File: src/rtl/ucq_in_min_queue_pkg.sv
// Literal type and helpers shared by the UCQ_IN queue, its slot cells and the UC arbiter.
package ucq_in_min_queue_pkg;

    localparam int LIT_IDX_MAX = 255;
    localparam int LIT_IDX_W   = $clog2(LIT_IDX_MAX) + 1;

    typedef logic [LIT_IDX_W-1:0] lit_idx_t;

    typedef struct packed {
        logic     pol;
        lit_idx_t idx;
    } lit_t;

    localparam lit_t NULL_LIT = '0;

    function automatic lit_idx_t lit_idx(input lit_t l);
        return l.idx;
    endfunction

    function automatic lit_t lit_neg(input lit_t l);
        lit_t r;
        r     = l;
        r.pol = ~l.pol;
        return r;
    endfunction

endpackage

File: src/rtl/ucq_in_min_queue_slot.sv
// One storage cell of the sorted literal queue: holds a literal plus its valid bit and
// loads from the new literal or from either neighbour as directed by the top.
module ucq_slot
    import ucq_in_min_queue_pkg::*;
(
    input  logic clk,
    input  logic rst,
    input  logic clear,
    input  logic insert_here,
    input  logic shift_up,
    input  logic shift_down,
    input  lit_t new_lit,
    input  lit_t lower_lit,
    input  logic lower_valid,
    input  lit_t upper_lit,
    input  logic upper_valid,
    output lit_t lit,
    output logic valid
);

    lit_t lit_q;
    lit_t lit_d;
    logic valid_q;
    logic valid_d;

    // Invalid slots always hold NULL_LIT so the head can feed eng2uca_min straight from flops.
    always_comb begin
        lit_d   = lit_q;
        valid_d = valid_q;
        if (clear) begin
            lit_d   = NULL_LIT;
            valid_d = 1'b0;
        end else if (insert_here) begin
            lit_d   = new_lit;
            valid_d = 1'b1;
        end else if (shift_up) begin
            lit_d   = lower_lit;
            valid_d = lower_valid;
        end else if (shift_down) begin
            lit_d   = upper_lit;
            valid_d = upper_valid;
        end
    end

    always_ff @(posedge clk) begin
        if (rst) begin
            lit_q   <= NULL_LIT;
            valid_q <= 1'b0;
        end else begin
            lit_q   <= lit_d;
            valid_q <= valid_d;
        end
    end

    assign lit   = lit_q;
    assign valid = valid_q;

endmodule

File: src/rtl/ucq_in_min_queue.sv
// Per-engine UCQ_IN: sorted insertion queue of implied unit literals presenting the
// lowest-variable-index literal to the UC arbiter; drops duplicates, flags complements.
module ucq_in_min_queue
    import ucq_in_min_queue_pkg::*;
#(
    parameter  int DEPTH        = 8,
    parameter  int AFULL_THRESH = 6,
    localparam int CNT_W        = $clog2(DEPTH + 1)
) (
    input  logic             clk,
    input  logic             rst,
    input  logic             bcp2q_valid,
    input  lit_t             bcp2q_lit,
    output logic             bcp2q_ready,
    input  logic             flush,
    input  logic             uca2eng_pop,
    output lit_t             eng2uca_min,
    output logic             eng2uca_valid,
    output logic             eng2uca_empty,
    output logic             eng2uca_full,
    output logic             eng2uca_afull,
    output logic [CNT_W-1:0] count,
    output logic             conflict,
    output logic             overflow
);

    lit_t             slot_lit [DEPTH];
    logic [DEPTH-1:0] slot_valid;

    lit_t             ext_lit [DEPTH+2];
    logic [DEPTH+1:0] ext_valid;

    logic [DEPTH-1:0] insert_here;
    logic [DEPTH-1:0] shift_up;
    logic [DEPTH-1:0] shift_down;

    logic             pop_acc;
    logic             push_req;
    logic             push_acc;
    logic             dup_hit;
    logic             comp_hit;
    logic             full_w;
    logic [CNT_W-1:0] ins_pos;
    logic [CNT_W-1:0] pop_ins_pos;
    logic             ins_found;

    logic [CNT_W-1:0] count_q;
    logic [CNT_W-1:0] count_d;
    logic             conflict_q;
    logic             conflict_d;
    logic             overflow_q;
    logic             overflow_d;

    // Pad the slot array with an empty cell at each end so every slot sees two neighbours.
    always_comb begin
        ext_lit[0]         = NULL_LIT;
        ext_valid[0]       = 1'b0;
        ext_lit[DEPTH+1]   = NULL_LIT;
        ext_valid[DEPTH+1] = 1'b0;
        for (int k = 0; k < DEPTH; k++) begin
            ext_lit[k+1]   = slot_lit[k];
            ext_valid[k+1] = slot_valid[k];
        end
    end

    assign full_w   = (count_q == CNT_W'(DEPTH));
    assign pop_acc  = uca2eng_pop & slot_valid[0] & ~flush;
    assign push_req = bcp2q_valid & ~flush & (lit_idx(bcp2q_lit) != '0);

    // Matching includes a head being popped this cycle, so a same-cycle re-push is still a duplicate.
    always_comb begin
        dup_hit  = 1'b0;
        comp_hit = 1'b0;
        for (int i = 0; i < DEPTH; i++) begin
            if (slot_valid[i] && (slot_lit[i] == bcp2q_lit)) begin
                dup_hit = 1'b1;
            end
            if (slot_valid[i] && (slot_lit[i] == lit_neg(bcp2q_lit))) begin
                comp_hit = 1'b1;
            end
        end
    end

    always_comb begin
        ins_pos   = count_q;
        ins_found = 1'b0;
        for (int i = 0; i < DEPTH; i++) begin
            if (!ins_found && slot_valid[i] &&
                (lit_idx(slot_lit[i]) > lit_idx(bcp2q_lit))) begin
                ins_pos   = CNT_W'(i);
                ins_found = 1'b1;
            end
        end
    end

    // With a concurrent pop the remaining entries slide down by one, so the slot index drops too.
    assign pop_ins_pos = (ins_pos == '0) ? '0 : ins_pos - CNT_W'(1);
    assign push_acc    = push_req & ~dup_hit & ~comp_hit & (~full_w | pop_acc);

    always_comb begin
        insert_here = '0;
        shift_up    = '0;
        shift_down  = '0;
        for (int i = 0; i < DEPTH; i++) begin
            if (push_acc && pop_acc) begin
                if (CNT_W'(i) < pop_ins_pos) begin
                    shift_down[i] = 1'b1;
                end else if (CNT_W'(i) == pop_ins_pos) begin
                    insert_here[i] = 1'b1;
                end
            end else if (push_acc) begin
                if (CNT_W'(i) == ins_pos) begin
                    insert_here[i] = 1'b1;
                end else if (CNT_W'(i) > ins_pos) begin
                    shift_up[i] = 1'b1;
                end
            end else if (pop_acc) begin
                shift_down[i] = 1'b1;
            end
        end
    end

    for (genvar i = 0; i < DEPTH; i++) begin : g_slot
        ucq_slot u_slot (
            .clk         (clk),
            .rst         (rst),
            .clear       (flush),
            .insert_here (insert_here[i]),
            .shift_up    (shift_up[i]),
            .shift_down  (shift_down[i]),
            .new_lit     (bcp2q_lit),
            .lower_lit   (ext_lit[i]),
            .lower_valid (ext_valid[i]),
            .upper_lit   (ext_lit[i+2]),
            .upper_valid (ext_valid[i+2]),
            .lit         (slot_lit[i]),
            .valid       (slot_valid[i])
        );
    end

    always_comb begin
        count_d    = count_q + CNT_W'(push_acc) - CNT_W'(pop_acc);
        conflict_d = conflict_q | (push_req & comp_hit);
        overflow_d = overflow_q | (push_req & ~dup_hit & ~comp_hit & full_w & ~pop_acc);
        if (flush) begin
            count_d    = '0;
            conflict_d = 1'b0;
            overflow_d = 1'b0;
        end
    end

    always_ff @(posedge clk) begin
        if (rst) begin
            count_q    <= '0;
            conflict_q <= 1'b0;
            overflow_q <= 1'b0;
        end else begin
            count_q    <= count_d;
            conflict_q <= conflict_d;
            overflow_q <= overflow_d;
        end
    end

    assign eng2uca_min   = slot_lit[0];
    assign eng2uca_valid = slot_valid[0];
    assign eng2uca_empty = ~slot_valid[0];
    assign eng2uca_full  = full_w;
    assign eng2uca_afull = (count_q >= CNT_W'(AFULL_THRESH));
    assign bcp2q_ready   = ~full_w | uca2eng_pop;
    assign count         = count_q;
    assign conflict      = conflict_q;
    assign overflow      = overflow_q;

endmodule
File: config.mk
export PLATFORM = asap7
export DESIGN_NAME = ucq_in_min_queue
export DESIGN_NICKNAME = d
export VERILOG_FILES = /design/src/rtl/ucq_in_min_queue_pkg.sv /design/src/rtl/ucq_in_min_queue_slot.sv /design/src/rtl/ucq_in_min_queue.sv
export SDC_FILE = /design/constraint.sdc
export NUM_CORES = 1
export LEC_CHECK = 0
export ABC_AREA = 1
export BUFFER_PORTS_ARGS = -buffer_cell BUFx2_ASAP7_75t_R
export CORE_MARGIN = 1.2
export CORE_UTILIZATION = 40
export CORNER = TC
export DETAILED_ROUTE_END_ITERATION = 6
export MAX_ROUTING_LAYER = M5
export PLACE_DENSITY = 0.7
export SLEW_MARGIN = 20
export SYNTH_ARGS = -nofsm -noshare
export SYNTH_HDL_FRONTEND = slang
export SYNTH_SLANG_ARGS = --single-unit
export TNS_END_PERCENT = 5
File: constraint.sdc
# times in ps, capacitances in fF
create_clock -name clk -period 1880 [get_ports clk]
set_input_delay 376 -clock clk [delete_from_list [all_inputs] [get_ports clk]]
set_output_delay 376 -clock clk [all_outputs]
set_load 2 [all_outputs]
File: asap7_excerpts/config.mk
# From asap7/config.mk (excerpt)
# A value set with ?= is a default, which the design's own settings replace.
export DONT_USE_CELLS          = *x1p*_ASAP7* *xp*_ASAP7*
export DONT_USE_CELLS          += SDF* ICG*
export IO_PLACER_H             ?= M4
export IO_PLACER_V             ?= M5
export MIN_ROUTING_LAYER       ?= M2
export MIN_CLK_ROUTING_LAYER   ?= M4
export MAX_ROUTING_LAYER       ?= M7
File: asap7_excerpts/tech.lef
# From asap7/lef/asap7_tech_1x_201209.lef (excerpt)
LAYER M2
  TYPE ROUTING ;
  DIRECTION HORIZONTAL ;
  WIDTH 0.018 ;
  PITCH 0.045 0.036 ;
END M2
LAYER M3
  TYPE ROUTING ;
  DIRECTION VERTICAL ;
  PITCH 0.036 ;
  WIDTH 0.018 ;
END M3
LAYER M4
  TYPE ROUTING ;
  DIRECTION HORIZONTAL ;
  PITCH 0.048 ;
  WIDTH 0.024 ;
END M4
LAYER M5
  TYPE ROUTING ;
  DIRECTION VERTICAL ;
  PITCH 0.048 ;
  WIDTH 0.024 ;
END M5
LAYER M6
  TYPE ROUTING ;
  DIRECTION HORIZONTAL ;
  PITCH 0.064 ;
  WIDTH 0.032 ;
END M6
LAYER M7
  TYPE ROUTING ;
  DIRECTION VERTICAL ;
  PITCH 0.064 ;
  WIDTH 0.032 ;
  TYPE ROUTING ;
  DIRECTION VERTICAL ;
END M7
# From asap7/lef/asap7sc7p5t_28_R_1x_220121a.lef (excerpt)
SITE asap7sc7p5t
  CLASS CORE ;
  SIZE 0.054 BY 0.270 ;
END asap7sc7p5t
File: asap7_excerpts/setRC.tcl
# From asap7/setRC.tcl (excerpt)
# Resistance in kohm and capacitance in fF, per um of wire. Final timing uses extracted values instead.
set_layer_rc -layer M2 -resistance 4.62311E-02 -capacitance 1.84542E-01
set_layer_rc -layer M3 -resistance 3.63251E-02 -capacitance 1.53955E-01
set_layer_rc -layer M4 -resistance 2.03083E-02 -capacitance 1.89434E-01
set_layer_rc -layer M5 -resistance 1.93005E-02 -capacitance 1.71593E-01
set_layer_rc -layer M6 -resistance 1.18619E-02 -capacitance 1.76146E-01
set_layer_rc -layer M7 -resistance 1.25311E-02 -capacitance 1.47030E-01
set_wire_rc -signal -resistance 3.23151E-02 -capacitance 1.73323E-01
set_wire_rc -clock -resistance 5.13971E-02 -capacitance 1.44549E-01
File: asap7_excerpts/cells.lib
/* An excerpt, not the whole library; the values are those that the flow read. It holds, for a
   selection of cell families, the type with the most total area after synthesis of run 1. Some
   cells of the worst setup path after synthesis of run 1 are included. Some of that path's arcs
   have their delay table, with only the index points near the path's slews and loads. Of an arc's
   conditions, only those that set its delay on the path are kept. The other tables are samples, cut
   to their first index points. Units and nominal conditions, the same in each file, are given once.
   Other cells, attributes and tables are omitted. */
/* asap7/lib/NLDM/asap7sc7p5t_AO_RVT_TT_nldm_211120.lib.gz */
library (asap7sc7p5t_AO_RVT_TT_nldm_211120) {
  delay_model : table_lookup;
  capacitive_load_unit (1,ff);
  leakage_power_unit : "1pW";
  time_unit : "1ps";
  voltage_unit : "1V";
  nom_temperature : 25;
  nom_voltage : 0.7;
  operating_conditions (PVT_0P7V_25C) {
    process : 1;
    temperature : 25;
    voltage : 0.7;
  }
  lu_table_template (delay_template_7x7_x1) {
    variable_1 : input_net_transition;
    variable_2 : total_output_net_capacitance;
  }
  cell (AOI21x1_ASAP7_75t_R) {
    area : 0.11664;
    leakage_power () {
      value : 126.959;
    }
    pin (Y) {
      direction : output;
      function : "(!A1 * !B) + (!A2 * !B)";
      timing () {
        related_pin : "A2";
        timing_sense : negative_unate;
        timing_type : combinational;
        cell_rise (delay_template_7x7_x1) {
          index_1 ("10, 20");
          index_2 ("0.36, 0.72, 1.44");
          values ( \
            "10.205, 11.6247, 14.4887", \
            "12.4691, 14.1163, 17.1697" \
          );
        }
      }
    }
    pin (A1) {
      direction : input;
      capacitance : 1.11252;
    }
    pin (A2) {
      direction : input;
      capacitance : 0.963289;
    }
    pin (B) {
      direction : input;
      capacitance : 1.13437;
    }
  }
}
/* asap7/lib/NLDM/asap7sc7p5t_OA_RVT_TT_nldm_211120.lib.gz */
library (asap7sc7p5t_OA_RVT_TT_nldm_211120) {
  lu_table_template (delay_template_7x7_x1) {
    variable_1 : input_net_transition;
    variable_2 : total_output_net_capacitance;
  }
  cell (OAI21x1_ASAP7_75t_R) {
    area : 0.11664;
    pin (Y) {
      direction : output;
      function : "(!A1 * !A2) + (!B)";
      timing () {
        related_pin : "B";
        timing_sense : negative_unate;
        timing_type : combinational;
        when : "(!A1 * A2)";
        cell_fall (delay_template_7x7_x1) {
          index_1 ("20, 40");
          index_2 ("1.44, 2.88, 5.76");
          values ( \
            "15.0063, 19.373, 27.5656", \
            "19.4435, 25.0625, 34.3845" \
          );
        }
      }
    }
    pin (A1) {
      direction : input;
      capacitance : 1.1124;
    }
    pin (A2) {
      direction : input;
      capacitance : 0.952497;
    }
    pin (B) {
      direction : input;
      capacitance : 1.25069;
    }
  }
}
/* asap7/lib/NLDM/asap7sc7p5t_SEQ_RVT_TT_nldm_220123.lib */
library (asap7sc7p5t_SEQ_RVT_TT_nldm_220123) {
  power_lut_template (passive_power_template_7x1) {
    variable_1 : input_transition_time;
  }
  cell (DFFHQNx1_ASAP7_75t_R) {
    area : 0.2916;
    leakage_power () {
      value : 229.737;
    }
    pin (QN) {
      direction : output;
      function : "IQN";
    }
    pin (CLK) {
      direction : input;
      capacitance : 0.474736;
      internal_power () {
        when : "(!D * !QN)";
        fall_power (passive_power_template_7x1) {
          index_1 ("5, 10, 20");
          values ( \
            "0.573837, 0.570405, 0.564506" \
          );
        }
      }
    }
    pin (D) {
      direction : input;
      capacitance : 0.558822;
    }
    ff (IQN,IQNN) {
      clocked_on : "CLK";
      next_state : "!D";
    }
  }
}
/* asap7/lib/NLDM/asap7sc7p5t_SIMPLE_RVT_TT_nldm_211120.lib.gz */
library (asap7sc7p5t_SIMPLE_RVT_TT_nldm_211120) {
  lu_table_template (delay_template_7x7_x1) {
    variable_1 : input_net_transition;
    variable_2 : total_output_net_capacitance;
  }
  cell (NAND2x1_ASAP7_75t_R) {
    area : 0.08748;
    leakage_power () {
      value : 91.2355;
    }
    pin (Y) {
      direction : output;
      function : "(!A) + (!B)";
    }
    pin (A) {
      direction : input;
      capacitance : 0.990183;
    }
    pin (B) {
      direction : input;
      capacitance : 0.990331;
    }
  }
  cell (NAND2x2_ASAP7_75t_R) {
    area : 0.1458;
    pin (Y) {
      direction : output;
      function : "(!A) + (!B)";
      timing () {
        related_pin : "A";
        timing_sense : negative_unate;
        timing_type : combinational;
        cell_rise (delay_template_7x7_x1) {
          index_1 ("10, 20, 40");
          index_2 ("1.44, 2.88, 5.76");
          values ( \
            "12.0015, 14.9962, 20.89", \
            "15.6461, 18.69, 24.5359", \
            "21.1904, 25.2834, 32.0861" \
          );
        }
      }
    }
    pin (A) {
      direction : input;
      capacitance : 1.92205;
    }
    pin (B) {
      direction : input;
      capacitance : 2.03952;
    }
  }
  cell (NOR2x2_ASAP7_75t_R) {
    area : 0.1458;
    pin (Y) {
      direction : output;
      function : "(!A * !B)";
      timing () {
        related_pin : "A";
        timing_sense : negative_unate;
        timing_type : combinational;
        cell_fall (delay_template_7x7_x1) {
          index_1 ("5, 10, 20, 40");
          index_2 ("1.44, 2.88, 5.76");
          values ( \
            "8.76278, 11.2455, 16.0231", \
            "10.4477, 12.9059, 17.7242", \
            "13.5865, 16.426, 21.2654", \
            "18.053, 21.9103, 27.9938" \
          );
        }
      }
    }
    pin (A) {
      direction : input;
      capacitance : 1.93079;
    }
    pin (B) {
      direction : input;
      capacitance : 2.05083;
    }
  }
}
* Yosys cells after proc, flatten, opt, wreduce, memory -nomap -nowiden
Cells that the tools add are included.
** Cells by class
- Add/sub/neg operators :: 3
- Magnitude comparators :: 24
- Equality and inequality tests :: 31
- Mux-type cells :: 164
- Bitwise logic cells :: 21
- Reduce and logical (&&, ||, !) cells :: 51
** Operator list (count)
- two-way mux 10 bit :: 23
- equality test 10 bit :: 16
- two-way mux 1 bit :: 132
- > comparator 9 bit :: 8
- two-way mux 4 bit :: 9
- equality test 3 x 4 -> 1 bit (first input constant) :: 8
- logical AND 1 bit :: 32
- nonzero test 3 bit :: 7
- equality test 2 x 4 -> 1 bit (first input constant) :: 4
- > comparator 3 x 4 -> 1 bit (first input constant) :: 4
- less-than comparator 3 x 4 -> 1 bit (first input constant) :: 4
- bitwise AND 1 bit :: 10
- nonzero test 9 bit :: 1
- equality test 1 x 4 -> 1 bit (first input constant) :: 2
- > comparator 2 x 4 -> 1 bit (first input constant) :: 2
- zero test 4 bit :: 2
- less-than comparator 1 x 4 -> 1 bit (first input constant) :: 2
- less-than comparator 2 x 4 -> 1 bit (first input constant) :: 2
- zero test 1 bit :: 7
- inverter 1 bit :: 7
- adder 4 x 1 -> 4 bit :: 1
- equality test 4 bit (second input constant) :: 1
- >= comparator 4 x 3 -> 1 bit (second input constant) :: 1
- > comparator 1 x 4 -> 1 bit (first input constant) :: 1
- other kinds (5) :: 8
** Word-level totals
- Flip-flop bits (word level) :: 94
- Input bits :: 15
- Output and inout port bits :: 21

* Longest topological paths before layout
Gate-level depths: netlist of run 1.
- Depth in word-level cells :: 39
- Mapped depth :: 24
- Depth with buffers taken out :: 22

* Cells and area by module
Synthesis of run 1 repeated with hierarchy kept, for this count alone.
** Unflattened totals
- Cells, all modules :: 1629
- Area total of the unflattened synthesis :: 180.457 um^2
** By module, submodules not included
- ucq_slot :: times used 8, cells an instance 124, area each 14.230 um^2, sequential area each 3.208 um^2
- ucq_in_min_queue :: times used 1, cells an instance 637, area each 66.616 um^2, sequential area each 1.750 um^2

* Worst setup path after synthesis of run 1
No wires, ideal clock.
- Path type :: in2reg
- Start point :: in bcp2q_lit[4] (netlist name)
- End point :: reg g_slot[4].u_slot.lit_q, in the netlist g_slot[4].u_slot.lit[6]
- Library setup time :: 21.5 ps
- Arrival :: 852.0 ps
- Data required time :: 1858.5 ps
- Path slack :: 1006.5 ps
- Stages :: 23
- Path buffers :: 2
- Cells stage by stage :: BUFx3 -> XNOR2x2 -> NOR2x2 -> NAND2x1 -> NOR2x1 -> AOI21x1 -> OAI21x1 -> NAND2x2 -> NOR2x2 -> NAND3x2 -> NOR2x2 -> NAND2x1 -> NOR2x2 -> OAI21x1 -> INVx3 -> NAND2x2 -> NOR2x2 -> NOR2x2 -> NAND2x2 -> INVx4 -> BUFx12f -> NAND2x1 -> AOI21x1
** Between the ends
- Word-level cells in the longest chain between the ends :: 38
- Elaborated cells on any way between the ends :: 123
** RTL lines
- start: declaration :: line ucq_in_min_queue.sv:13 : input lit_t bcp2q_lit,
- parallel branches: the longest is 38 deep, another holds > comparator 9 bit
- end signal: assignment :: line ucq_in_min_queue_slot.sv:50 : lit_q <= lit_d;
- end: declaration :: line ucq_in_min_queue_slot.sv:21 : lit_t lit_q;
Several ways; the timed one is not identified.
A chain may end at the register's enable or synchronous reset.

* Final worst setup path of run 1
- Start point :: in bcp2q_lit[2] (netlist name)
- End point :: reg g_slot[0].u_slot.lit_q, in the netlist g_slot[0].u_slot.lit[9]
** Between the ends
- Word-level cells in the longest chain between the ends :: 38
- Elaborated cells on any way between the ends :: 116
** RTL lines (line)
- parallel branches: the longest is 38 deep, another holds > comparator 9 bit
- end signal: assignment :: ucq_in_min_queue_slot.sv:50
- end: declaration :: ucq_in_min_queue_slot.sv:21
Several ways; the timed one is not identified.

* Cells and area after synthesis of run 1, for the excerpt's cell types
** Cells by type
- DFFHQNx1 :: count 94, area 27.410 um^2
- AOI21x1 :: count 197, area 22.978 um^2
- NAND2x1 :: count 178, area 15.571 um^2
- OAI21x1 :: count 76, area 8.865 um^2
- NOR2x2 :: count 12, area 1.750 um^2
- NAND2x2 :: count 7, area 1.021 um^2
- other types (33) :: count 823, area 76.560 um^2
- total :: count 1387, area 154.154 um^2

* Slew, load and delay along the worst setup path after synthesis of run 1
No wires, ideal clock.
** Start of the path
- Path type :: in2reg
- Arrival at the input port :: 376.0 ps
** Arcs
- BUFx3 :: pins A to Y, edges fall to fall, input slew 0.0 ps, load 5.42 fF, cell delay 20.5 ps
- XNOR2x2 :: pins B to Y, edges fall to rise, input slew 16.8 ps, load 1.86 fF, cell delay 32.7 ps
- NOR2x2 :: pins A to Y, edges rise to fall, input slew 14.8 ps, load 4.26 fF, cell delay 16.9 ps
- NAND2x1 :: pins B to Y, edges fall to rise, input slew 20.7 ps, load 1.02 fF, cell delay 14.9 ps
- NOR2x1 :: pins B to Y, edges rise to fall, input slew 17.5 ps, load 1.95 fF, cell delay 15.8 ps
- AOI21x1 :: pins A2 to Y, edges fall to rise, input slew 19.8 ps, load 1.25 fF, cell delay 16.3 ps
- OAI21x1 :: pins B to Y, edges rise to fall, input slew 25.1 ps, load 3.04 fF, cell delay 21.3 ps
- NAND2x2 :: pins B to Y, edges fall to rise, input slew 26.8 ps, load 3.00 fF, cell delay 19.1 ps
- NOR2x2 :: pins A to Y, edges rise to fall, input slew 22.0 ps, load 4.93 fF, cell delay 20.5 ps
- NAND3x2 :: pins A to Y, edges fall to rise, input slew 24.1 ps, load 4.38 fF, cell delay 22.9 ps
- NOR2x2 :: pins B to Y, edges rise to fall, input slew 36.5 ps, load 4.48 fF, cell delay 22.4 ps
- NAND2x1 :: pins B to Y, edges fall to rise, input slew 27.2 ps, load 3.07 fF, cell delay 26.0 ps
- NOR2x2 :: pins B to Y, edges rise to fall, input slew 38.3 ps, load 4.10 fF, cell delay 22.1 ps
- OAI21x1 :: pins A2 to Y, edges fall to rise, input slew 24.3 ps, load 3.86 fF, cell delay 27.8 ps
- INVx3 :: pins A to Y, edges rise to fall, input slew 41.8 ps, load 4.09 fF, cell delay 17.1 ps
- NAND2x2 :: pins A to Y, edges fall to rise, input slew 18.8 ps, load 3.97 fF, cell delay 20.5 ps
- NOR2x2 :: pins B to Y, edges rise to fall, input slew 25.6 ps, load 10.58 fF, cell delay 29.9 ps
- NOR2x2 :: pins A to Y, edges fall to rise, input slew 52.9 ps, load 3.29 fF, cell delay 23.1 ps
- NAND2x2 :: pins B to Y, edges rise to fall, input slew 25.5 ps, load 11.09 fF, cell delay 27.3 ps
- INVx4 :: pins A to Y, edges fall to rise, input slew 43.5 ps, load 3.33 fF, cell delay 16.3 ps
- BUFx12f :: pins A to Y, edges rise to rise, input slew 18.4 ps, load 9.71 fF, cell delay 21.4 ps
- NAND2x1 :: pins B to Y, edges rise to fall, input slew 12.7 ps, load 1.11 fF, cell delay 10.0 ps
- AOI21x1 :: pins A1 to Y, edges fall to rise, input slew 13.8 ps, load 0.56 fF, cell delay 11.1 ps
** At the end point
- Arrival :: 852.0 ps
- Data required time :: 1858.5 ps
- Path slack :: 1006.5 ps

==> results of run 1 <==
-- placed cells by master (no fill, tap or decap), drive strengths merged, types with 6 or more instances in the layout --
cell type	n
AND2	72
AND4	8
XOR2	45
BUF	49
AOI211	6
MAJ	8
DFFHQN	94
NAND3	46
OR3	17
AOI22	11
XNOR2	24
AO21	83
NOR3	15
AOI21	197
OA21	35
NAND2	185
INV	188
AND3	26
OAI21	76
NOR2	159
-- flip-flops by register name, indices dropped and copies added, names as in the netlist --
| signal | count |
|---|---|
| g_slot.u_slot.lit | 80 |
| overflow | 1 |
| conflict | 1 |
| count | 4 |
| g_slot.u_slot.valid | 8 |
-- how the worst max path moves through the flow --
stage | from | end | slack (ps) | cells after the start
after floorplan | bcp2q_lit[4] | g_slot[4].u_slot.lit[6] | 1007 | 23
after CTS | bcp2q_lit[2] | g_slot[0].u_slot.lit[9] | 737 | 19
after detailed placement | bcp2q_lit[2] | g_slot[0].u_slot.lit[9] | 659 | 19
final | bcp2q_lit[2] | g_slot[0].u_slot.lit[9] | 718 | 19
after global placement | bcp2q_lit[2] | g_slot[0].u_slot.lit[2] | 676 | 19
after global routing | bcp2q_lit[5] | g_slot[0].u_slot.lit[4] | 697 | 20
-- cells by family (layout without fill, tap and decap cells) --
group / after synthesis / in the layout / share of synthesized area, %
AOI/OAI and AO/OA: 415 / 415 / 30.0
buffers and inverters: 268 / 237 / 10.2
xor gates and xnor gates: 69 / 69 / 7.18
and+or+nand+nor: 532 / 532 / 34.0
DFF: 94 / 94 / 17.8
adders and majority gates: 9 / 9 / 0.813
-- cell type report --
class,instances,area [um^2],share of cell area [%]
multi-input combinational,1025,111,71.4
sequential,94,27.4,17.6
inverter,185,8.35,5.38
tap,144,4.20,2.70
timing repair buffer,36,2.64,1.70
clock buffer,13,1.56,1.00
clock inverter,3,0.277,0.178
-- report_power, final --
| part | internal [uW] | total [uW] | switching (uW) |
|---|---|---|---|
| logic | 11.6 | 36.0 | 24.4 |
| registers | 59.9 | 61.3 | 1.36 |
| clock network | 15.9 | 38.8 | 22.8 |
| total | 87.4 | 136 | 48.5 |
-- through the flow --
step | std cells | worst slack (ps) | hold slack [ps] | utilization [%] | cell area [um^2]
floorplan | 1387 | 1007 | 70.6 | - | 154
global placement | 1484 | 676 | 67.6 | 40.4 | 154
detailed placement | 1484 | 659 | 68.2 | 40.4 | 154
CTS | 1500 | 737 | 67.6 | 40.9 | 155
global route | 1500 | 697 | 69.2 | 40.9 | 155
finish | 1500 | 718 | 67.5 | 40.9 | 155
-- worst max-delay path, delay by kind of cell --
| family | cells | cell delay, ps |
|---|---|---|
| AOI/OAI and AO/OA | 5 | 96 |
| buffers and inverters | 4 | 261 |
| and+or+nand+nor | 10 | 463 |
-- routing by layer --
metal | vias up | wire length [um] | share of wire (%)
M6 | 0 | 0 | 0
M5 | 0 | 69 | 1.8
M2 | 6468 | 1450 | 38
M4 | 53 | 371 | 9.6
M3 | 662 | 1970 | 51
M1 | 4391 | - | -
M7 | - | 0 | 0
==> impl_results.md, run 1 <==
- Worst-skew pair later-pin latency: 71 ps
- Top cells by area, synth: DFFHQNx1, AOI21x1, NAND2x1
- First-pass DRT Iterations: 4
- Skew final: 6.50 ps
- Final hold vios: 0
- # IOs: 36
- Seq cells post-synth: 94
- Final Wtd Congestion: 0.672
- Fillers: 1,872
- IO Port Bufs: 35
- RSZ-0062 raised after global routing: no
- Final ANT Viol Nets: 0
- Drt drc: 0
- Flop-to-flop setup slack: 1055 ps
- WL final: 3.86 mm
- MaxCap Viol Count: 0
- Run status: complete, no violations
- Hold Path Depth: 2
- WS Path Type: input port to flip-flop
- Slowest stage cell, crit path: INVx1
- Crit path launch type: input port
- CTS resizes: 0
- Relative max-transition margin: 25.7%
- GRT Util Overall: 12.5%
- Most frequent cells after synthesis: AOI21x1, NAND2x1, INVx1
- Die ar.: 485 um^2
- Number of setup buffers added after CTS: 0
- R2R cell count: 18
- Die Y: 22.0 um
- Vias per std cell: 7.72
- Num CTS Buffers: 9
- Synthesized cell area: 154 um^2
- Vias in the first global route: 10,300
- Worst hold endpoint: overflow
- GRT M4 Usage: 1.76%
- Count leader, synth: AOI21x1
- Max Slew Vio Count: 0
- Reg2reg end: g_slot[0].u_slot.lit[9]
- CP Cell Sequence: BUFx2 -> INVx1 -> NAND2x1 -> AND3x1 -> OAI21x1 -> AOI21x1 -> OAI21x1 -> NAND2x1 -> INVx1 -> NOR2x2 -> NAND2x1 -> NAND2x2 -> NOR2x1 -> NAND2x1 -> NOR2x2 -> NOR2x1 -> INVx1 -> OA21x2 -> OA21x2
- First-pass GRT wire length: approximately 5.8 mm
- Worst-margin pin slew: 238 ps
- Yosys top cell by area: DFFHQNx1
- Largest net degree at the start of global routing: 48
- Root buffer cell: BUFx4
- Slowest Stage Delay on Critical Path: between 90 and 100 ps
- Core box area: 380 um^2
- Yosys warns: 1
- Vias: 11,600
- Reg2reg start: g_slot[3].u_slot.lit[8]
- CP max FO: 25
- CTS Hold Buffers Added: 0
- FP Rows: 72
- Cell Pwr Density: 876 nW/um^2
- GR M2 Demand/Resource: 22.2%
- Fraction of registers with async set/reset: 0%
- Synth Flop Type: DFFHQNx1
- Final net count: 1,367
- Chip width: about 22 um
- Total power draw: 136 uW
- Worst Hold Launch: overflow
- Post-synthesis sequential area ratio: between 15 and 20%
- Clock buffer depth: 2
- Initial drt markers: 162
- CTS tree: done
- Total gr overflow: 0
- Final setup fails: 0
- CTS clk-pin slew, worst paths: 31 ps
- Fin crit share: between 60% and 70%
- WL/cell: 2.57 um
- Placed wire-length estimate: 2.99 mm
- Antenna Cells: 0
- Synth top area share: between 10% and 20%
- Hold/Removal Path Class: flip-flop to flip-flop
- FMAX: 861 MHz
- H-Tree Depth: 3
- Mapped Cells: 1,387
- Fin crit period: 1162 ps
- Starting Density: roughly two fifths
- Layout cell share with drive strength beyond 1: 20.3%
- Worst EP required: 1946 ps
- Post-synth net total: 1,403
- Leakage: 0.139 uW
- CP Data Arrival Time: 1228 ps
- Setup TNS: 0 ps
- Layout overhead on the synthesized area: 0.804%
- Global Route M3 Usage: 20.5%
- CTS sink cnt: 94
- Synth cell types: 39
- Syn_area_per_cell: 0.111 um^2
- Gr busiest metal: M2
- Crit end category: flip-flop
- VDD IR max: between 0.4 and 0.5 mV
- Crit-path most repeated cell: NAND2x1
(Power assumes the default switching activity.)
==> run 2, diff against run 1 <==
- PLACE_DENSITY: 0.7 -> 0.72
- clock period: 1880 -> 950 ps (I/O delays scaled with it)
==> impl_results.md, run 2 (synthesis results as in run 1) <==
- Initial drt markers: 180 (was 162)
- CTS clk-pin slew, worst paths: 27 ps (was 31 ps)
- CTS tree: done (unchanged)
- Antenna Cells: 0 (unchanged)
- H-Tree Depth: 3 (unchanged)
- Leakage: 0.142 uW (was 0.139 uW)
- Layout cell share with drive strength beyond 1: 21.3% (was 20.3%)
- Final net count: 1,388 (was 1,367)
- R2R cell count: 18 (unchanged)
- Chip width: 22.0 um (unchanged)
- Relative max-transition margin: 22.5% (was 25.7%)
- Reg2reg end: g_slot[0].u_slot.lit[4] (was g_slot[0].u_slot.lit[9])
- CTS Hold Buffers Added: 0 (unchanged)
- Layout overhead on the synthesized area: 1.88% (was 0.804%)
- Skew final: 5.59 ps (was 6.50 ps)
- MaxCap Viol Count: 0 (unchanged)
- Total gr overflow: 0 (unchanged)
- Final setup fails: 0 (unchanged)
- VDD IR max: 0.748 mV (was 0.451 mV)
- Drt drc: 0 (unchanged)
- Core box area: 380 um^2 (unchanged)
- Pint: 174 uW (was 87.4 uW)
- Reg2reg start: g_slot[3].u_slot.lit[8] (unchanged)
- Flop pwr share: 45.8% (was 45.0%)
- WL final: 3.62 mm (was 3.86 mm)
- IO Port Bufs: 35 (unchanged)
- WL/cell: 2.38 um (was 2.57 um)
- # IOs: 36 (unchanged)
- Number of flip-flops in the largest register: 80 (unchanged)
- Switching Share: 34.2% (was 35.7%)
- Final Wtd Congestion: 0.724 (was 0.672)
- Critical Path Sink: g_slot[0].u_slot.lit[4] (was g_slot[0].u_slot.lit[9])
- Max Slew Vio Count: 0 (unchanged)
- GRT M4 Usage: 2.11% (was 1.76%)
- Net switching power figure: 90.6 uW (was 48.5 uW)
- Fin crit period: approximately 810 ps
- CP Data Arrival Time: 867 ps (was 1228 ps)
- Wire length on M2: 1.30 mm (was 1.45 mm)
- Largest net degree at the start of global routing: 54 (was 48)
- Flop-to-flop setup slack: 274 ps (was 1055 ps)
- Num CTS Buffers: 9 (unchanged)
- Critical path startpoint: bcp2q_lit[6] (was bcp2q_lit[2])
- Run status: complete, no violations (unchanged)
- Crit end category: flip-flop (unchanged)
- Fin crit share: ~85%
- M3 routed WL: 1.91 mm (was 1.97 mm)
- Hold/Removal Path Class: flip-flop to flip-flop (unchanged)
- WS Path Type: input port to flip-flop (unchanged)
- Comb pwr share: 27.3% (was 26.5%)
- Worst-skew pair later-pin latency: 69 ps (was 71 ps)
- Final ANT Viol Nets: 0 (unchanged)
- Cell Pwr Density: 1690 nW/um^2 (was 876 nW/um^2)
- Most common cell after layout, fill and taps aside: AOI21x1 (unchanged)
- First-pass DRT Iterations: 4 (unchanged)
- Clock power frac: 26.9% (was 28.5%)
- CTS sink cnt: 94 (unchanged)
- M4 WL post-DR: 327 um (was 371 um)
- Die Y: 22.0 um (unchanged)
- Clock buffer depth: 2 (unchanged)
- Placed wire-length estimate: 2.94 mm (was 2.99 mm)
- Dpl cells: 1,505 (was 1,484)
- Worst-margin pin slew: 248 ps (was 238 ps)
- Vias in the first global route: 10,400 (was 10,300)
- Layout Cells excl Fill: 1,518 (was 1,500)
- Most frequent cells in the layout: AOI21x1, NAND2x1, INVx1 (unchanged)
- Final hold vios: 0 (unchanged)
- Gr busiest metal: M3 (was M2)
- GR M2 Demand/Resource: 19.6% (was 22.2%)
- Global Route M3 Usage: 20.1% (was 20.5%)
- First-pass GRT wire length: 5.56 mm (was 5.81 mm)
- CTS resizes: 0 (unchanged)
- Setup TNS: 0 ps (unchanged)
- Number of setup buffers added after CTS: 0 (unchanged)
- Crit path launch type: input port (unchanged)
- Vias per std cell: 7.47 (was 7.72)
- Worst EP required: 1005 ps (was 1946 ps)
- Vias: 11,300 (was 11,600)
- FP Rows: 72 (unchanged)
- GRT Util Overall: 11.8% (was 12.5%)
- Root buffer cell: BUFx4 (unchanged)
- FMAX: 1230 MHz
- Die ar.: 485 um^2 (unchanged)
- RSZ-0062 raised after global routing: no (unchanged)
- Starting Density: 40.6% (unchanged)
- CP max FO: 17 (was 25)
run 2: power groups by stage:
stage | Sequential, uW | Clock (uW) | Combinational [uW]
6_report | 121 | 71.3 | 72.3
4_1_cts | 121 | 71.8 | 72.1
2_1_floorplan | 126 | 0 | 66.5
3_3_place_gp | 126 | 0 | 71.4
3_5_place_dp | 126 | 0 | 72.0
5_1_grt | 121 | 74.7 | 75.3
run 2: worst min path at each step:
stage	slack, ps	end	startpoint	cells past startpoint
floorplan	71	g_slot[0].u_slot.lit[6]	g_slot[0].u_slot.lit[6]	2
global placement	69	overflow	overflow	2
detailed placement	69	overflow	overflow	2
CTS	69	overflow	overflow	2
global route	70	overflow	overflow	2
finish	68	overflow	overflow	2
run 2: layout make-up:
cell class	instances	area (um^2)
clock buffers	13	1.60
fillers	1840	223
inverters	185	8.35
multi-input cells	1025	111
flip-flops and latches	94	27.4
well taps	144	4.20
repair buffers	57	4.53
run 2: per-layer routing:
layer | part of all wire, % | vias to the layer above
M1 | - | 4430
M2 | 36 | 6251
M3 | 53 | 602
M4 | 9.0 | 54
M5 | 2.1 | 0
M6 | 0 | 0
M7 | 0 | -
run 2: worst max-delay path: stages:
cell and delay [ps]:
BUFx2 43, INVx1 82, NAND2x1 21, NAND2x1 18
OA21x2 26, INVx1 12, OAI21x1 13, NAND2x1 14
AOI21x1 18, NOR2x2 22, NAND3x2 24, NOR2x2 24
NAND2x1 28, NOR2x1 30, NOR2x1 42, NAND2x1 42
NOR2x2 28, NOR2x1 41, INVx1 73, OA21x2 41
OA21x2 22
run 2: metrics by stage:
stage               total power, uW  cell area (um^2)  util [%]  hold WS, ps  setup slack [ps]
floorplan                       192               154         -         70.6               263
global placement                198               155      40.9         68.7              87.7
detailed placement              198               155      40.9         68.8              72.9
CTS                             265               157      41.3         68.6               150
global route                    271               157      41.3         69.6               112
finish                          265               157      41.3         68.1               138
==> run 3, diff against run 2 <==
- CAP_MARGIN: default -> 0
- CORE_ASPECT_RATIO: default -> 1.5
- CTS_CLUSTER_SIZE: default -> 12
==> impl_results.md, run 3 (synthesis results as in run 1) <==
- Final hold vios: 0 (unchanged)
- Antenna Cells: 0 (unchanged)
- Clock buffer depth: 2 (unchanged)
- First-pass DRT Iterations: 4 (unchanged)
- Delay-heaviest family, CP: simple AND/OR/NAND/NOR gates (unchanged)
- Vias per std cell: 7.31 (was 7.47)
- Hold/Removal Path Class: flip-flop to flip-flop (unchanged)
- M3 routed WL: 2.29 mm (was 1.91 mm)
- Slowest stage cell, crit path: INVx1 (unchanged)
- GRT Util Overall: 12.4% (was 11.8%)
- CTS sink cnt: 94 (unchanged)
- Crit end category: flip-flop (unchanged)
- Clock power frac: 31.9% (was 26.9%)
- Die ar.: 487 um^2 (was 485 um^2)
- WL/cell: 2.47 um (was 2.38 um)
- Final setup fails: 0 (unchanged)
- IO Port Bufs: 35 (unchanged)
- CP max FO: 20 (was 17)
- Fin crit period: 824 ps (was 812 ps)
- VDD IR max: 0.983 mV (was 0.748 mV)
- Slowest Stage Delay on Critical Path: 85 ps (was 82 ps)
- Final net count: 1,394 (was 1,388)
- Worst EP required: 999 ps (was 1005 ps)
- WL final: 3.85 mm (was 3.62 mm)
- Drt drc: 0 (unchanged)
- # IOs: 36 (unchanged)
- Worst-margin pin slew: 216 ps (was 248 ps)
- Wire length on M2: 1.26 mm (was 1.30 mm)
- Num CTS Buffers: 9 (unchanged)
- H-Tree Depth: 3 (unchanged)
- Switching Share: 35.7% (was 34.2%)
- Reg2reg start: g_slot[3].u_slot.lit[8] (unchanged)
- Crit-path most repeated cell: NAND2x1 (unchanged)
- Number of flip-flops in the largest register: 80 (unchanged)
- Number of setup buffers added after CTS: 0 (unchanged)
- CTS tree: done (unchanged)
- First-pass GRT wire length: 5.85 mm (was 5.56 mm)
- Total gr overflow: 0 (unchanged)
- Fin crit share: 86.7% (was 85.4%)
- Place WS: 78.2 ps (was 72.9 ps)
- Final ANT Viol Nets: 0 (unchanged)
- Relative max-transition margin: 32.4% (was 22.5%)
- M4 WL post-DR: 213 um (was 327 um)
- Leakage: 0.144 uW (was 0.142 uW)
- Most common cell after layout, fill and taps aside: AOI21x1 (unchanged)
- CTS resizes: 0 (unchanged)
- CP Cell Sequence: BUFx2 -> INVx1 -> MAJx2 -> AOI21x1 -> OAI21x1 -> OAI21x1 -> NAND2x2 -> NOR2x2 -> NAND3x2 -> NOR2x2 -> NAND2x1 -> NOR2x1 -> NOR2x1 -> BUFx3 -> AND2x2 -> NAND2x1 -> BUFx3 -> NAND2x1 -> NOR2x1 -> NAND2x1 -> AOI21x1 (was BUFx2 -> INVx1 -> NAND2x1 -> NAND2x1 -> OA21x2 -> INVx1 -> OAI21x1 -> NAND2x1 -> AOI21x1 -> NOR2x2 -> NAND3x2 -> NOR2x2 -> NAND2x1 -> NOR2x1 -> NOR2x1 -> NAND2x1 -> NOR2x2 -> NOR2x1 -> INVx1 -> OA21x2 -> OA21x2)
- Worst Hold Launch: overflow (unchanged)
- Core box area: 380 um^2 (about the same)
- Setup TNS: 0 ps (unchanged)
- Worst path bufs/invs: 4 (unchanged)
- WS Path Type: input port to flip-flop (unchanged)
- Most frequent cells in the layout: AOI21x1, NAND2x1, INVx1 (unchanged)
- Die Y: 26.4 um (was 22.0 um)
- FMAX: 1210 MHz (was 1230 MHz)
- Skew final: 6.08 ps (was 5.59 ps)
- Vias: 11,400 (was 11,300)
- Run status: complete, no violations (unchanged)
- Initial drt markers: 157 (was 180)
- Worst-skew pair later-pin latency: 62 ps (was 69 ps)
- Total power draw: 287 uW (was 265 uW)
- MaxCap Viol Count: 0 (unchanged)
- Flop pwr share: 42.3% (was 45.8%)
- Largest net degree at the start of global routing: 47 (was 54)
- Max Slew Vio Count: 0 (unchanged)
- Fillers: 1,882 (was 1,840)
- Worst setup margin: 126 ps (was 138 ps)
- Cell Pwr Density: 1800 nW/um^2 (was 1690 nW/um^2)
- CTS Hold Buffers Added: 0 (unchanged)
- Uppermost routed layer: M5 (unchanged)
- Vias in the first global route: 10,500 (was 10,400)
- Pint: 185 uW (was 174 uW)
- Layout cell share with drive strength beyond 1: 21.8% (was 21.3%)
- Crit path launch type: input port (unchanged)
- CTS clk-pin slew, worst paths: 20 ps (was 27 ps)
- Final Wtd Congestion: 0.662 (was 0.724)
- Placed wire-length estimate: 3.10 mm (was 2.94 mm)
- Chip width: 18.4 um (was 22.0 um)
- FP Rows: 88 (was 72)
- Net switching power figure: 102 uW (was 90.6 uW)
- RSZ-0062 raised after global routing: no (unchanged)
- Comb pwr share: 25.8% (was 27.3%)
- Layout overhead on the synthesized area: 3.54% (was 1.88%)
- Critical path startpoint: bcp2q_lit[2] (was bcp2q_lit[6])
- Root buffer cell: BUFx8 (was BUFx4)
- CP Data Arrival Time: 873 ps (was 867 ps)
- Starting Density: 40.6% (about the same)
==> run 3: cell types whose count changed in the layout (fill, tap and decap cells not counted), moves of 2 or more <==
cell    before  now
BUFx3       21   26
INVx6        0    2
BUFx8        0    9
INVx5        0    2
BUFx10       3    1
BUFx4        9    0
==> run 3: routing by layer <==
layer | GRT usage (%) | vias up
M1 | - | 4445
M2 | 18.3 | 6367
M3 | 23.9 | 516
M4 | 0.864 | 69
M5 | 2.27 | 0
M6 | - | 0
M7 | - | -
==> run 3: area by class of cell <==
type | count | area, um^2 | share of cell area, %
sequential | 94 | 27.4 | 17.2
multi-input combinational | 1025 | 111 | 69.5
timing repair buffer | 63 | 5.12 | 3.21
clock buffer | 10 | 1.78 | 1.11
inverter | 185 | 8.35 | 5.23
tap | 176 | 5.13 | 3.22
clock inverter | 6 | 0.860 | 0.539
==> run 3: power groups by stage <==
stage / combinational [uW] / sequential, uW / clock, uW
after floorplan: 66.5 / 126 / 0
final: 74.1 / 121 / 91.7
after global routing: 76.9 / 122 / 94.9
after detailed placement: 73.6 / 126 / 0
after global placement: 73.1 / 126 / 0
after CTS: 73.8 / 122 / 91.5
==> run 3: final timing paths <==
kind,endpoint,slack (ps),cells after the start
setup reg to reg,g_slot[2].u_slot.valid,245,20
setup / recovery,g_slot[2].u_slot.valid,126,21
hold reg to reg,overflow,69,2
hold / removal,overflow,69,2
==> run 3: stage by stage <==
| step | std cells | utilization [%] | hold WS, ps | instance area [um^2] |
|---|---|---|---|---|
| floorplan | 1387 | - | 70.6 | 154 |
| global placement | 1543 | 41.3 | 67.3 | 157 |
| detailed placement | 1543 | 41.3 | 68.7 | 157 |
| CTS | 1559 | 42.0 | 68.9 | 160 |
| global route | 1559 | 42.0 | 73.0 | 160 |
| finish | 1559 | 42.0 | 69.3 | 160 |
==> run 3: tightest hold or removal path: stages (launching register included) <==
cell and delay, ps:
DFFHQNx1 49, INVx1 10, OA21x2 24
